--- src/rtl/cpu_mem_pkg.sv ---
`default_nettype none
// ============================================================================
//  Module   : cpu_mem_pkg
//  Purpose  : Shared definitions for the CPU memory access unit: access size
//             codes, FSM state type and lane/alignment helper functions.
//  Ports    : none (package)
//  Revision : 1.0 - initial release
// ============================================================================
package cpu_mem_pkg;

    // Access size codes as presented on the size input.
    localparam logic [1:0] SZ_BYTE    = 2'b00;
    localparam logic [1:0] SZ_HALF    = 2'b01;
    localparam logic [1:0] SZ_WORD    = 2'b10;
    localparam logic [1:0] SZ_ILLEGAL = 2'b11;

    typedef enum logic [1:0] {
        ST_IDLE  = 2'd0,
        ST_ISSUE = 2'd1,
        ST_WAIT  = 2'd2,
        ST_DONE  = 2'd3
    } mau_state_t;

    // Byte lanes touched by an access of the given size at the given
    // byte offset within the word. Illegal size touches nothing.
    function automatic logic [3:0] lane_mask(input logic [1:0] size,
                                             input logic [1:0] addr_lo);
        logic [3:0] mask;
        mask = 4'b0000;
        case (size)
            SZ_BYTE: mask = 4'b0001 << addr_lo;
            SZ_HALF: mask = addr_lo[1] ? 4'b1100 : 4'b0011;
            SZ_WORD: mask = 4'b1111;
            default: mask = 4'b0000;
        endcase
        return mask;
    endfunction

    // A request is rejected without touching memory when it is not
    // naturally aligned or uses the reserved size code.
    function automatic logic is_misaligned(input logic [1:0] size,
                                           input logic [1:0] addr_lo);
        logic bad;
        bad = 1'b0;
        case (size)
            SZ_BYTE: bad = 1'b0;
            SZ_HALF: bad = addr_lo[0];
            SZ_WORD: bad = (addr_lo != 2'b00);
            default: bad = 1'b1;
        endcase
        return bad;
    endfunction

endpackage
`default_nettype wire

--- src/rtl/mem_lane_align.sv ---
`default_nettype none
// ============================================================================
//  Module   : mem_lane_align
//  Purpose  : Combinational byte-lane steering. Replicates store data across
//             the lanes of the addressed word, produces the lane write mask,
//             and extracts/extends the addressed lane(s) of a loaded word.
//  Ports    : i_size, i_addr_lo, i_sign_ext  - captured access attributes
//             i_store_data / o_write_data    - store data in / replicated out
//             o_byte_mask                    - lanes written by the access
//             i_load_word / o_load_data      - raw memory word / extended result
//  Revision : 1.0 - initial release
// ============================================================================
module mem_lane_align
    import cpu_mem_pkg::*;
(
    input  logic [1:0]  i_size,
    input  logic [1:0]  i_addr_lo,
    input  logic        i_sign_ext,
    input  logic [31:0] i_store_data,
    input  logic [31:0] i_load_word,
    output logic [31:0] o_write_data,
    output logic [3:0]  o_byte_mask,
    output logic [31:0] o_load_data
);

    logic [7:0]  w_load_byte;
    logic [15:0] w_load_half;

    always_comb begin
        o_byte_mask  = lane_mask(i_size, i_addr_lo);
        o_write_data = i_store_data;
        o_load_data  = i_load_word;
        w_load_byte  = i_load_word[7:0];
        w_load_half  = i_addr_lo[1] ? i_load_word[31:16] : i_load_word[15:0];

        case (i_addr_lo)
            2'd0:    w_load_byte = i_load_word[7:0];
            2'd1:    w_load_byte = i_load_word[15:8];
            2'd2:    w_load_byte = i_load_word[23:16];
            default: w_load_byte = i_load_word[31:24];
        endcase

        // Word accesses (and the never-issued illegal size) pass straight through.
        case (i_size)
            SZ_BYTE: begin
                o_write_data = {4{i_store_data[7:0]}};
                o_load_data  = {{24{i_sign_ext & w_load_byte[7]}}, w_load_byte};
            end
            SZ_HALF: begin
                o_write_data = {2{i_store_data[15:0]}};
                o_load_data  = {{16{i_sign_ext & w_load_half[15]}}, w_load_half};
            end
            default: begin
                o_write_data = i_store_data;
                o_load_data  = i_load_word;
            end
        endcase
    end

endmodule
`default_nettype wire

--- src/rtl/mem_access_unit.sv ---
`default_nettype none
// ============================================================================
//  Module   : mem_access_unit
//  Purpose  : Turns a level-held load/store request from the CPU control FSM
//             into a timed single-port memory transaction with WAIT_STATES
//             wait cycles, answering with a four-phase acknowledge, extended
//             load data and a misalignment error flag.
//  Ports    : CLOCK_50, resetIn (async, active-low)
//             enable, isLoad, size, signExt, ADDout, RD   - request side
//             loadData, acknowledge, error                - response side
//             address, dataWrite, byteEnable, writeEnable - memory side
//             readData                                    - memory read data
//  Revision : 1.0 - initial release
// ============================================================================
module mem_access_unit
    import cpu_mem_pkg::*;
#(
    parameter int ADDR_W      = 11,
    parameter int WAIT_STATES = 2,
    parameter int DATA_W      = 32
) (
    input  logic              CLOCK_50,
    input  logic              resetIn,
    input  logic              enable,
    input  logic              isLoad,
    input  logic [1:0]        size,
    input  logic              signExt,
    input  logic [DATA_W-1:0] ADDout,
    input  logic [DATA_W-1:0] RD,
    output logic [DATA_W-1:0] loadData,
    output logic              acknowledge,
    output logic              error,
    output logic [ADDR_W-1:0] address,
    output logic [DATA_W-1:0] dataWrite,
    output logic [3:0]        byteEnable,
    output logic              writeEnable,
    input  logic [DATA_W-1:0] readData
);

    // Elaboration-time parameter guards.
    generate
        if (DATA_W != 32) begin : g_bad_data_w
            $error("mem_access_unit: DATA_W must be 32");
        end
        if (WAIT_STATES < 1 || WAIT_STATES > 15) begin : g_bad_wait_states
            $error("mem_access_unit: WAIT_STATES must be in 1..15");
        end
        if (ADDR_W < 1 || ADDR_W + 2 > DATA_W) begin : g_bad_addr_w
            $error("mem_access_unit: ADDR_W out of range");
        end
        // Byte-address bits above the memory's reach are deliberately ignored.
        if (ADDR_W + 2 < DATA_W) begin : g_addr_hi_unused
            logic w_unused_addr_hi;
            assign w_unused_addr_hi = ^ADDout[DATA_W-1:ADDR_W+2];
        end
    endgenerate

    localparam logic [3:0] c_WAIT_LOAD = 4'(WAIT_STATES - 1);

    mau_state_t        r_state;
    mau_state_t        w_next_state;
    logic [3:0]        r_wait_cnt;
    logic              r_is_load;
    logic [1:0]        r_size;
    logic              r_sign_ext;
    logic [ADDR_W+1:0] r_addr;
    logic [31:0]       r_wdata;
    logic [31:0]       r_load_data;
    logic              r_error;

    logic              w_req_misaligned;
    logic [31:0]       w_write_data;
    logic [3:0]        w_lane_mask;
    logic [31:0]       w_load_ext;

    assign w_req_misaligned = is_misaligned(size, ADDout[1:0]);

    // Lane steering always works from the captured request so that the
    // memory side stays stable while the requester's inputs wander.
    mem_lane_align u_lane_align (
        .i_size       (r_size),
        .i_addr_lo    (r_addr[1:0]),
        .i_sign_ext   (r_sign_ext),
        .i_store_data (r_wdata),
        .i_load_word  (readData),
        .o_write_data (w_write_data),
        .o_byte_mask  (w_lane_mask),
        .o_load_data  (w_load_ext)
    );

    always_ff @(posedge CLOCK_50 or negedge resetIn) begin
        if (!resetIn) begin
            r_state     <= ST_IDLE;
            r_wait_cnt  <= 4'd0;
            r_is_load   <= 1'b0;
            r_size      <= SZ_BYTE;
            r_sign_ext  <= 1'b0;
            r_addr      <= '0;
            r_wdata     <= 32'd0;
            r_load_data <= 32'd0;
            r_error     <= 1'b0;
        end else begin
            r_state <= w_next_state;
            case (r_state)
                ST_IDLE: begin
                    if (enable) begin
                        r_is_load  <= isLoad;
                        r_size     <= size;
                        r_sign_ext <= signExt;
                        r_addr     <= ADDout[ADDR_W+1:0];
                        r_wdata    <= RD;
                        r_error    <= w_req_misaligned;
                    end
                end
                ST_ISSUE: r_wait_cnt <= c_WAIT_LOAD;
                ST_WAIT: begin
                    if (r_wait_cnt != 4'd0) begin
                        r_wait_cnt <= r_wait_cnt - 4'd1;
                    end else if (r_is_load) begin
                        // readData is valid on the last WAIT cycle.
                        r_load_data <= w_load_ext;
                    end
                end
                ST_DONE: begin
                    if (!enable) begin
                        r_error <= 1'b0;
                    end
                end
                default: ;
            endcase
        end
    end

    always_comb begin
        w_next_state = r_state;
        acknowledge  = 1'b0;
        error        = 1'b0;
        writeEnable  = 1'b0;
        byteEnable   = 4'b0000;
        address      = r_addr[ADDR_W+1:2];
        dataWrite    = w_write_data;
        loadData     = r_load_data;

        case (r_state)
            ST_IDLE: begin
                if (enable) begin
                    w_next_state = w_req_misaligned ? ST_DONE : ST_ISSUE;
                end
            end
            ST_ISSUE: begin
                byteEnable   = w_lane_mask;
                writeEnable  = ~r_is_load;
                w_next_state = ST_WAIT;
            end
            ST_WAIT: begin
                if (r_wait_cnt == 4'd0) begin
                    w_next_state = ST_DONE;
                end
            end
            ST_DONE: begin
                acknowledge = 1'b1;
                error       = r_error;
                // Four-phase: only a low enable releases DONE.
                if (!enable) begin
                    w_next_state = ST_IDLE;
                end
            end
            default: w_next_state = ST_IDLE;
        endcase
    end

endmodule
`default_nettype wire

--- config.mk ---
export PLATFORM = ihp-sg13g2
export DESIGN_NAME = mem_access_unit
export DESIGN_NICKNAME = d
export VERILOG_FILES = /design/src/rtl/cpu_mem_pkg.sv /design/src/rtl/mem_lane_align.sv /design/src/rtl/mem_access_unit.sv
export SDC_FILE = /design/constraint.sdc
export NUM_CORES = 1
export LEC_CHECK = 0
export BUFFER_PORTS_ARGS = -buffer_cell sg13g2_buf_4
export CAP_MARGIN = 15
export CORE_ASPECT_RATIO = 1.4
export CORE_UTILIZATION = 30
export DETAILED_ROUTE_END_ITERATION = 8
export PLACE_DENSITY = 0.53
export SLEW_MARGIN = 20
export SYNTH_ARGS = -nofsm -noshare
export SYNTH_HDL_FRONTEND = slang
export SYNTH_SLANG_ARGS = --single-unit
--- constraint.sdc ---
create_clock -name CLOCK_50 -period 1.49 [get_ports CLOCK_50]
set_clock_uncertainty 0.2 [all_clocks]
set_input_delay 0.298 -clock CLOCK_50 [delete_from_list [all_inputs] [get_ports CLOCK_50]]
set_output_delay 0.298 -clock CLOCK_50 [all_outputs]
set_load 0.03 [all_outputs]
---- After elaboration in Yosys (flattened, before gate mapping) ----
Index checks and enable logic that the tools add are counted.
operators by class
  add/subtract/negate cells ............... 1
  equality and inequality tests ........... 13
  shift operators ......................... 1
  muxes and demuxes ....................... 21
  bitwise logic cells ..................... 4
  reduce and logical (&&, ||, !) cells .... 14
operators by type and width
  operator                                                             count
  32-bit one-hot mux with 2 select lines                               2
  8-bit one-hot mux with 3 select lines                                1
  16-bit two-way mux                                                   1
  4-bit two-way mux                                                    3
  4-bit one-hot mux with 3 select lines                                1
  2-bit == test (second input constant)                                5
  3-bit AND reduction                                                  3
  2-bit by 1-bit == test with 1-bit output (second input constant)     4
  2-bit zero test                                                      4
  2-bit two-way mux                                                    4
  2-bit != test (second input constant)                                4
  2-bit one-hot mux with 4 select lines                                1
  4-bit one-hot mux with 2 select lines                                1
  2-bit nonzero test                                                   3
  1-bit two-way mux                                                    5
  4-bit zero test                                                      1
  2-bit AND reduction                                                  2
  4-bit nonzero test                                                   1
  1-bit by 2-bit << shifter with 4-bit output (first input constant)   1
  4-bit by 1-bit subtractor with 4-bit output (second input constant)  1
  1-bit one-hot mux with 3 select lines                                1
  1-bit AND                                                            2
  1-bit inverter                                                       2
  1-bit one-hot mux with 2 select lines                                1
word-level totals
  flip-flop bits (word level) ............. 88
  output and inout bits ................... 82
  word-level logic and storage cells ...... 63

---- Longest topological paths before layout ----
Gate-level depths: netlist of run 1.
  depth in word-level cells ............... 5
  mapped depth ............................ 7
  depth with buffers taken out ............ 4

---- Modules after synthesis ----
Synthesis of run 1 repeated with hierarchy kept, for this count alone.
unflattened totals
  cell total of the unflattened synthesis .. 433
  area total of the unflattened synthesis .. 8503.5 um^2
modules (own cells, without submodules)
  module           times used  cells an instance  area each (um^2)  seq. area each (um^2)
  mem_access_unit  1           238                6602.6            4311.0
  mem_lane_align   1           195                1900.9            0.0

---- Least setup slack after synthesis of run 1 ----
Ideal clock, no wire load.
  path type ............................... register to output
  start point ............................. register r_state[0]
  end point ............................... output error
  arrival time ............................ 903 ps
  data required time ...................... 992 ps
  setup slack ............................. 89 ps
  stages on the path, launching flop included .. 5
  path through ............................ dfrbpq_1 -> buf_1 -> inv_1 -> nor2_1 -> and2_1
between the ends
  longest elaborated chain between the ends .. 2
ends and longest elaborated chain
  item                    RTL line                RTL
  from (decl)             mem_access_unit.sv:60   mau_state_t r_state;
  from (signal assigned)  mem_access_unit.sv:103  r_state <= w_next_state;
  2-bit == test           mem_access_unit.sv:144  case (r_state)
  1-bit two-way mux       mem_access_unit.sv:144
  to (decl)               mem_access_unit.sv:32   output logic error,
Every way passes these cells.

---- Final worst setup path of run 1 ----
  start point ............................. register r_size[0]
  end point ............................... output dataWrite[27]
between the ends
  longest elaborated chain between the ends .. 2
  elaborated cells on any way between the ends .. 3
  those cells by class .................... 1 x eq/ne; 1 x mux; 1 x reduce/logical
ends and longest elaborated chain
  item                                                                                RTL line                RTL
  from (decl)                                                                         mem_access_unit.sv:64   logic [1:0] r_size;
  from (signal assigned)                                                              mem_access_unit.sv:108  r_size <= size;
  2-bit by 1-bit == test with 1-bit output / 2-bit zero test (equally long branches)  mem_lane_align.sv:44    case (i_size)
  32-bit one-hot mux with 2 select lines (*)                                          mem_lane_align.sv:44
  to (decl)                                                                           mem_access_unit.sv:34   output logic [DATA_W-1:0] dataWrite,
Mark *: on every way between the ends. The rest lies on a longest branch, timed or not.

==> flow_summary.toml, run 1 <==
[clock_tree]
cts_buffer_depth = 2
tritoncts = "built"
cts.root.buffer_cell = "sg13g2_buf_8"
clock_buffers_created_by_tritoncts = 17
cts.htree.levels = 4
cts_sinks = 88
clk_latency_ns = 0.29
clock_slew_seen_by_the_registers_of_the_worst_setup_and_hold_paths_ns = 0.03

[routing]
via_count_normalized_by_instance_count = 5.632
drt-total-wl_mm = 21.61
antenna_violating_nets_post_route = 0
detailedRoute.firstIterationViolations = 152
vias = 4111
routed_wire_length_per_instance_um = 29.61
drcViolationCount = 0
pre_antenna_drt_iters = 4

[critical_path]
category_of_the_worst_setup_path_capture_point = "output pin"
worst_endpoint_data_arrival_time_ns = 1.06
worstSetupStartpointType = "flip-flop"
critical_path_required_ns = 0.99
critPathCapture = "dataWrite[27]"
critPathSlowestCell = "sg13g2_dfrbpq_2"
cpLargestDelayFamily = "buffers and inverters"
cp_common_cell = "sg13g2_buf_8"
crit_path_cell_trace = "buf_8, buf_8, nor2b_1, a21oi_1, o21ai_1, buf_4"
path_depth = 6
crit_path_start = "r_size[0]"
setup.worst_path.class = "flip-flop to output pin"
r2r_worst_path_depth = 8
rrSetupSlack_ns = 0.07
critical_path.max_fanout = 6
slowest_delay_ns = 0.22
rr_startpoint = "r_state[1]"
r2r-end = "loadData[24]"
timing.critical_path.buf_inv = 3

[grt]
grt_pass1_vias = 4362
grt_usage_pct = 7.405
grt_start_max_net_pins = 17
grt_first_pass_wirelength_mm = 32.47
grt_overflow = 0
initial_antenna_violation_count = 0

[die]
floorplan.rows = 51
tap-cell-count = 0
placeable_area_um2 = 26650
die_height_um = 229.4
design.portCount = 185
die_area_um2 = 39890
fp.dieW_um = 173.9
floorplan.initialDensity_pct = 30.39

[timing]
setup_tns_ns = -0.5323
hold_violations = 0
min_period_ns = 1.562
slew_headroom_pct = 90.64
rsz0062_at_grt = "true"
fin_crit_sh_pct = 104.8
postLayoutSetupSlackWorst_ns = -0.07214
maxClockFrequency_mhz = 640.1
worst_slew_pin_slew_ns = 0.2346
setup_viol = 17
drv_fanout = 1
timing_max_transition_violations_final = 0

[place]
buffer_ports.inserted = 165
dp_hpwl_mm = 16.85
gp_congestion = 0.5606
pre_cts_slack_ns = 0.06373

[hold_path]
min_path_type = "input port to flip-flop"
min_delay_path_depth = 2

[synth]
synth.lib_cells_used.distinct = 23
post-synth-top-area-cell = "sg13g2_dfrbpq_1"
syn_area_um2 = 8099
sequential_cell_area_fraction_in_the_yosys_report_pct = 53.23
synth_top_cells_by_area = "sg13g2_dfrbpq_1 (53%), sg13g2_mux2_1 (15%), sg13g2_a22oi_1 (4.7%), sg13g2_buf_1 (4.5%), sg13g2_nand2_1 (3.2%)"
ys.warnings.count = 1
synth.top_cell.area_share_pct = 53.23
synth.net_count = 548
post_synthesis_mean_instance_area_um2 = 18.20
postSynthCellCount = 445
ys_seq_elements = 88

[status]
failed_checks = "max-fanout violations, negative setup slack"
outcome = "complete, but fails checks"

[finish]
area_growth_syn_to_layout_pct = 61.02
fill_cells = 1499
final_net_count = 827
antenna_cells_inserted = 0
drive_above_1_share_pct = 34.66

[power_and_ir_drop]
p_switching_w = 0.004383
power.static_leakage_nw = 982.7
switching_fraction_pct = 31.19
cellPowerDensity_nw_per_um2 = 1077
power_frac_comb_pct = 44.8
pwr-share-clk_pct = 17.0
power.share.sequential_pct = 38.2
p_int_w = 0.009667
irDropWorstVdd_v = 0.02126

[flow_run]
number_of_violations_of_the_max_capacitance_limit = 0
[power groups by stage]
stage	Sequential [W]	Combinational, W	Clock [W]
after CTS	0.00538	0.00606	0.00245
after detailed placement	0.00540	0.00567	0
after global routing	0.00549	0.00671	0.00253
final	0.00537	0.00629	0.00239
after floorplan	0.00552	0.00308	0
after global placement	0.00537	0.00564	0
[cell families after synthesis]
logic type	Yosys count	share of synthesized area, %
AO/OA/AOI/OAI	98	13.11
AND/OR/NAND/NOR	102	10.91
multiplexers	67	15.01
flip-flops	88	53.23
buffers and inverters	90	7.730
[sequential cells by signal (all words and copies together) (netlist names)]
signal	flops
r_size	2
r_is_load	1
r_error	1
loadData	32
r_state	2
r_sign_ext	1
r_wait_cnt	4
r_addr	13
r_wdata	32
[cell usage in the layout, fill, tap and decap left out, drive strengths merged]
cell type | netlist | routed
a21o | 17 | 17
a21oi | 15 | 15
a221oi | 9 | 9
a22oi | 35 | 35
and2 | 3 | 3
and3 | 3 | 3
buf | 53 | 265
dfrbpq | 88 | 88
dlygate4sd3 | 0 | 65
inv | 37 | 45
mux2 | 67 | 67
nand2 | 36 | 36
nand2b | 5 | 5
nand3 | 1 | 1
nor2 | 9 | 9
nor2b | 26 | 26
nor3 | 15 | 15
nor4 | 2 | 2
o21ai | 22 | 22
or2 | 2 | 2
[how the worst min path moves through the flow]
stage,startpoint,endpoint,slack (ns)
after floorplan,r_wait_cnt[3],r_wait_cnt[3],0.07
after global placement,loadData[3],loadData[3],0.08
after detailed placement,loadData[3],loadData[3],0.08
after CTS,ADDout[1],r_addr[1],0.004
after global routing,resetIn,r_wdata[28],0.007
final,ADDout[1],r_addr[1],0.02
[per-stage QoR]
stage | cell area [µm²] | total power, W | std cells | hold slack (ns) | utilization, %
detailed placement | 10710 | 0.01107 | 620 | 0.08166 | 40.20
finish | 13040 | 0.01405 | 730 | 0.01559 | 48.94
floorplan | 8099 | 0.008603 | 445 | 0.06530 | -
CTS | 12800 | 0.01389 | 718 | 0.003820 | 48.01
global route | 13040 | 0.01473 | 730 | 0.007383 | 48.94
global placement | 10710 | 0.01101 | 620 | 0.07590 | 40.20
[routing by layer]
metal	vias up	track usage, %	part of all wire (%)	routed length, µm
Metal3	57	11.17	43	9334
Metal1	2155	-	-	-
Metal4	4	0	1.2	257
Metal2	1895	19.50	56	12020
Metal5	-	0	0.014	3
[cell type report]
class / instances / area [µm²] / area share, %
Timing Repair Buffer: 313 / 4485 / 34.39
Inverter: 37 / 206.8 / 1.586
Multi-Input combinational cell: 267 / 3237 / 24.82
Sequential cell: 88 / 4320 / 33.12
Clock inverter: 8 / 43.55 / 0.3339
Clock buffer: 17 / 749.3 / 5.746
[what timing repair did]
action | CTS | global route
endpoints found under the hold margin | 65 | 0
endpoints found under the setup margin | 30 | 65
setup buffers | 9 | 12
hold buffers | 65 | 0
pin swaps | 5 | 10
gates resized for setup | 27 | 24
[Yosys cell counts]
library cell / n
sg13g2_buf_1: 50
sg13g2_nor4_1: 1
sg13g2_nand3_1: 1
sg13g2_a21o_1: 17
sg13g2_a21oi_1: 15
sg13g2_nor4_2: 1
sg13g2_dfrbpq_1: 88
sg13g2_or2_1: 2
sg13g2_and3_1: 3
sg13g2_a221oi_1: 9
sg13g2_nor3_2: 2
sg13g2_buf_8: 2
sg13g2_o21ai_1: 22
sg13g2_inv_1: 37
sg13g2_a22oi_1: 35
sg13g2_nor2_1: 9
sg13g2_mux2_1: 67
sg13g2_nand2b_1: 5
sg13g2_and2_1: 3
sg13g2_nand2_1: 36
sg13g2_nor2b_1: 26
sg13g2_buf_4: 1
sg13g2_nor3_1: 13
No activity file was read; power rests on OpenSTA's default activity.
==> run 2: changes to the inputs <==
--- a/config.mk
+++ b/config.mk
@@ -8,9 +8,9 @@
 export BUFFER_PORTS_ARGS = -buffer_cell sg13g2_buf_4
 export CAP_MARGIN = 15
 export CORE_ASPECT_RATIO = 1.4
-export CORE_UTILIZATION = 30
+export CORE_UTILIZATION = 51
 export DETAILED_ROUTE_END_ITERATION = 8
-export PLACE_DENSITY = 0.53
+export PLACE_DENSITY = 0.83
 export SLEW_MARGIN = 20
 export SYNTH_ARGS = -nofsm -noshare
 export SYNTH_HDL_FRONTEND = slang
==> run 2 against run 1 <==
  * The flow still finishes with violations (max-fanout violations, negative setup slack)
  * Worst hold slack worse by 0.0055 ns
  * Clock power is essentially flat
  * Critical path depth decreased by 1
  * Global-route usage increased by 4.2 points
  * Via count is 6.4% higher
  * Total power is 0.41% lower
  * Critical path type unchanged
  * Critical endpoint is now byteEnable[2]
==> flow_summary.toml, run 2 (synthesis results as in run 1) <==
[grt]
grt_first_pass_wirelength_mm = 33.36
grt_start_max_net_pins = 17
grt_usage_pct = 11.65
initial_antenna_violation_count = 0
grt_pass1_vias = 4411
grt_overflow = 0

[timing]
hold_violations = 0
setup_tns_ns = -0.8635
slew_headroom_pct = 88.94
maxClockFrequency_mhz = 641.6
postLayoutSetupSlackWorst_ns = -0.06864
fin_crit_sh_pct = 104.6
setup_viol = 20
worst_slew_pin_slew_ns = 0.2774
rsz0062_at_grt = "true"
drv_fanout = 1
timing_max_transition_violations_final = 0
min_period_ns = 1.559

[power_and_ir_drop]
total_power_w = 0.01399
cellPowerDensity_nw_per_um2 = 1090
power.static_leakage_nw = 329.7
irDropWorstVdd_v = 0.009903

[clock_tree]
clock_slew_seen_by_the_registers_of_the_worst_setup_and_hold_paths_ns = 0.03
cts_sinks = 88
clk_latency_ns = 0.29
cts.root.buffer_cell = "sg13g2_buf_8"
tritoncts = "built"
cts.htree.levels = 4
clock_buffers_created_by_tritoncts = 17
cts_buffer_depth = 2

[routing]
antenna_violating_nets_post_route = 0
via_count_normalized_by_instance_count = 6.067
drt-total-wl_mm = 22.51
top_layer_used = "Metal4"
vias = 4374
route.layer.metal2.wl_mm = 12.79
metal3_length_mm = 8.411
wl_metal4_mm = 1.306
pre_antenna_drt_iters = 5
detailedRoute.firstIterationViolations = 344
drcViolationCount = 0
routed_wire_length_per_instance_um = 31.22

[critical_path]
critical_path.max_fanout = 7
worstSetupStartpointType = "flip-flop"
crit_path_cell_trace = "buf_1, buf_4, a21o_2, a21oi_1, buf_4"
crit_path_start = "r_size[0]"
category_of_the_worst_setup_path_capture_point = "output pin"
setup.worst_path.class = "flip-flop to output pin"
cp_common_cell = "sg13g2_buf_4"
rrSetupSlack_ns = 0.07
critPathSlowestCell = "sg13g2_dfrbpq_2"
critical_path_required_ns = 0.99
worst_endpoint_data_arrival_time_ns = 1.06
rr_startpoint = "r_wait_cnt[1]"
slowest_delay_ns = 0.22

[hold_path]
hold_path.startpoint = "RD[24]"
min_path_type = "input port to flip-flop"

[place]
dp_hpwl_mm = 16.06
gp_congestion = 0.5377
buffer_ports.inserted = 165
pre_cts_slack_ns = 0.03272

[finish]
final_net_count = 818
mostFrequentLayoutCell = "sg13g2_buf_4"
final_core_utilization_pct = 82.12
antenna_cells_inserted = 0
mostFrequentLayoutCells = "sg13g2_buf_4 (174), sg13g2_dfrbpq_1 (83), sg13g2_mux2_1 (67), sg13g2_dlygate4sd3_1 (64), sg13g2_inv_1 (43)"
drive_above_1_share_pct = 34.26
area_growth_syn_to_layout_pct = 58.56

[die]
placeable_area_um2 = 15640
fp.dieW_um = 141.5
tap-cell-count = 0
design.portCount = 185
floorplan.rows = 39
die_area_um2 = 26050
die_height_um = 184.1
floorplan.initialDensity_pct = 51.79

[status]
failed_checks = "max-fanout violations, negative setup slack"
outcome = "complete, but fails checks"

[flow_run]
number_of_violations_of_the_max_capacitance_limit = 0
run 2: cell count changes in the layout (fill, tap and decap cells not counted), moves of 2 or more:
cell	before	now
sg13g2_buf_1	41	39
sg13g2_buf_2	15	17
sg13g2_buf_4	172	174
sg13g2_buf_8	20	9
sg13g2_nor2_1	5	7
sg13g2_nor2_2	4	2
sg13g2_nor2b_1	19	17
sg13g2_nor2b_2	7	9
run 2: through the flow:
step,std cells,hold WS (ns),area (µm²)
2_1_floorplan,445,0.06530,8099
3_3_place_gp,618,0.07448,10560
3_5_place_dp,618,0.08003,10560
4_1_cts,711,0.001847,12610
5_1_grt,721,0.0006999,12840
6_report,721,0.01011,12840
run 2: critical path, delay by kind of cell, from the launching register on:
family,cells,cell delay (ns)
AOI/OAI and AO/OA,2,0.26
buffers and inverters,3,0.30
DFF,1,0.22
run 2: report_power, final:
part | internal [W] | total (W) | switching, W
logic | 0.00309 | 0.00622 | 0.00313
registers | 0.00481 | 0.00541 | 0.000602
clock network | 0.00162 | 0.00236 | 0.000735
total | 0.00952 | 0.0140 | 0.00447
run 2: final timing paths:
path                       cells past startpoint            end
setup / recovery                               5  byteEnable[2]
hold / removal                                 2    r_wdata[24]
setup reg to reg                               6   loadData[13]
hold reg to reg                                2    loadData[1]
max in group asynchronous                      4   loadData[15]
min in group asynchronous                      2    r_wdata[28]
run 2: timing repair:
action | in CTS | in global routing
endpoints found under the setup margin | 31 | 94
hold endpoints to repair | 63 | 1
cloned | 0 | 0
gates resized for setup | 36 | 31
pin swaps | 3 | 10
hold buffers | 63 | 1
setup buffers | 5 | 10
run 2: routing by layer:
metal | GRT usage (%) | vias up
Metal4 | 0.9514 | 0
Metal2 | 32.66 | 2051
Metal5 | 0 | -
Metal3 | 15.08 | 182
Metal1 | - | 2141
run 2: final cells by class:
type / instances / area [µm²]
multi-input cells: 267 / 3237
clock buffers: 17 / 749.3
clock inverters: 8 / 43.55
repair buffers: 304 / 4287
flip-flops and latches: 88 / 4320
fillers: 510 / 2796
inverters: 37 / 205.0
==> run 3: changes to the inputs <==
--- a/config.mk
+++ b/config.mk
@@ -7,7 +7,6 @@
 export LEC_CHECK = 0
 export BUFFER_PORTS_ARGS = -buffer_cell sg13g2_buf_4
 export CAP_MARGIN = 15
-export CORE_ASPECT_RATIO = 1.4
 export CORE_UTILIZATION = 51
 export DETAILED_ROUTE_END_ITERATION = 8
 export PLACE_DENSITY = 0.83
==> run 3 against run 2 <==
  * The flow still finishes with violations (max-fanout violations, negative setup slack)
  * Clock power shrank 39%
  * Utilization rose by 0.83 points
  * Sequential power about the same
  * Final cell count grew 1.8%
==> flow_summary.toml, run 3 (synthesis results as in run 1) <==
[die]
die_height_um = 161.0
design.portCount = 185
die_area_um2 = 25930
tap-cell-count = 0
floorplan.rows = 32
fp.dieW_um = 161.0
placeable_area_um2 = 15210
floorplan.initialDensity_pct = 53.24

[routing]
wl_metal4_mm = 1.062
via_count_normalized_by_instance_count = 5.999
pre_antenna_drt_iters = 5
antenna_violating_nets_post_route = 0
drt-total-wl_mm = 22.40
drcViolationCount = 0
metal3_length_mm = 8.618
vias = 4403
route.layer.metal2.wl_mm = 12.66
routed_wire_length_per_instance_um = 30.52
detailedRoute.firstIterationViolations = 328

[timing]
timing_max_transition_violations_final = 0
maxClockFrequency_mhz = 631.2
drv_fanout = 1
min_period_ns = 1.584
holdWs_ns = 0.01452
hold_violations = 0
fin_crit_sh_pct = 106.3
setup_tns_ns = -1.004
postLayoutSetupSlackWorst_ns = -0.09422
setup_viol = 27
worst_slew_pin_slew_ns = 0.2341
slew_headroom_pct = 90.66
rsz0062_at_grt = "true"

[critical_path]
r2r-end = "loadData[0]"
critical_path.max_fanout = 7
crit_path_cell_trace = "buf_8, nor2_2, o21ai_1, nor2b_2, buf_8"
worst_endpoint_data_arrival_time_ns = 1.09
cpLargestDelayFamily = "flip-flops"
critical_path_required_ns = 0.99
worstSetupStartpointType = "flip-flop"
critPathSlowestCell = "sg13g2_dfrbpq_2"
category_of_the_worst_setup_path_capture_point = "output pin"
rr_startpoint = "r_state[1]"
slowest_delay_ns = 0.25
rrSetupSlack_ns = 0.04
cp_common_cell = "sg13g2_buf_8"
setup.worst_path.class = "flip-flop to output pin"
timing.critical_path.buf_inv = 2
crit_path_start = "r_size[0]"
r2r_worst_path_depth = 7

[power_and_ir_drop]
power.static_leakage_nw = 313.3
cellPowerDensity_nw_per_um2 = 1030
irDropWorstVdd_v = 0.03779

[hold_path]
hold_path.startpoint = "readData[9]"
min_path_type = "input port to flip-flop"
min_delay_path_depth = 3
worst_hold_path.endpoint = "loadData[9]"

[grt]
grt_usage_pct = 11.51
grt_pass1_vias = 4419
grt_overflow = 0
grt_first_pass_wirelength_mm = 33.55
grt_start_max_net_pins = 17
initial_antenna_violation_count = 0

[place]
pre_cts_slack_ns = 0.04354
buffer_ports.inserted = 165
dp_cells = 619
gp_congestion = 0.5527
area_of_placed_instances_um2 = 10620
dp_hpwl_mm = 15.52

[finish]
mostFrequentLayoutCells = "sg13g2_buf_4 (169), sg13g2_dfrbpq_1 (83), sg13g2_dlygate4sd3_1 (72), sg13g2_mux2_1 (67), sg13g2_buf_1 (48)"
antenna_cells_inserted = 0
final_net_count = 831
multi_input_area_um2 = 3222
seq_area_um2 = 4320
mostFrequentLayoutCell = "sg13g2_buf_4"
drive_above_1_share_pct = 32.56
finish.cell_count_without_fillers = 734
post-route-cell-area_um2 = 12620
area_growth_syn_to_layout_pct = 55.80
fill_cells = 474

[flow_run]
number_of_violations_of_the_max_capacitance_limit = 0

[clock_tree]
cts_sinks = 88
clock_slew_seen_by_the_registers_of_the_worst_setup_and_hold_paths_ns = 0.04
clk_latency_ns = 0.34
cts.root.buffer_cell = "sg13g2_buf_4"
tritoncts = "built"
cts.htree.levels = 4
clock_buffers_created_by_tritoncts = 17
cts_buffer_depth = 2

[status]
outcome = "complete, but fails checks"
failed_checks = "max-fanout violations, negative setup slack"
-- run 3: per-layer routing --
metal | share of wire (%) | vias to the layer above | global-route usage, %
Metal1 | - | 2171 | -
Metal2 | 57 | 2063 | 31.96
Metal5 | 0.25 | - | 0
Metal4 | 4.7 | 7 | 0.5051
Metal3 | 38 | 162 | 15.60
-- run 3: what timing repair did --
item / 4_1_cts / 5_1_grt
setup buffers: 8 / 10
hold endpoints to repair: 71 / 1
pin swaps: 2 / 9
setup endpoints to repair: 30 / 75
gates cloned: 0 / 0
hold buffers: 71 / 1
gates resized for setup: 32 / 15
-- run 3: power by group --
group	switching [W]	internal, W
logic	0.00310	0.00306
clock network	0.000616	0.000826
registers	0.000590	0.00480
-- run 3: worst min-delay path: stages --
cell and delay [ns]:
sg13g2_buf_4 0.06, sg13g2_a22oi_1 0.09, sg13g2_a22oi_1 0.07
-- run 3: final cells by class --
cell class              instances  share of cell area, %
clock buffers                  17                  3.106
repair buffers                317                  35.15
clock inverters                 8                 0.3451
flip-flops and latches         88                  34.23
inverters                      37                  1.625
multi-input cells             267                  25.54
-- run 3: worst max path at each step --
stage,endpoint,slack (ns),cells past startpoint
after floorplan,error,0.09,4
after global placement,r_wdata[0],0.09,6
after detailed placement,loadData[24],0.04,6
after CTS,byteEnable[1],-0.1,5
after global routing,byteEnable[1],-0.17,5
final,byteEnable[1],-0.09,5
-- run 3: per-stage QoR --
step,total power [W],util [%]
5_1_grt,0.01359,82.96
3_5_place_dp,0.01089,69.79
2_1_floorplan,0.008603,-
6_report,0.01300,82.96
3_3_place_gp,0.01071,69.79
4_1_cts,0.01274,81.82
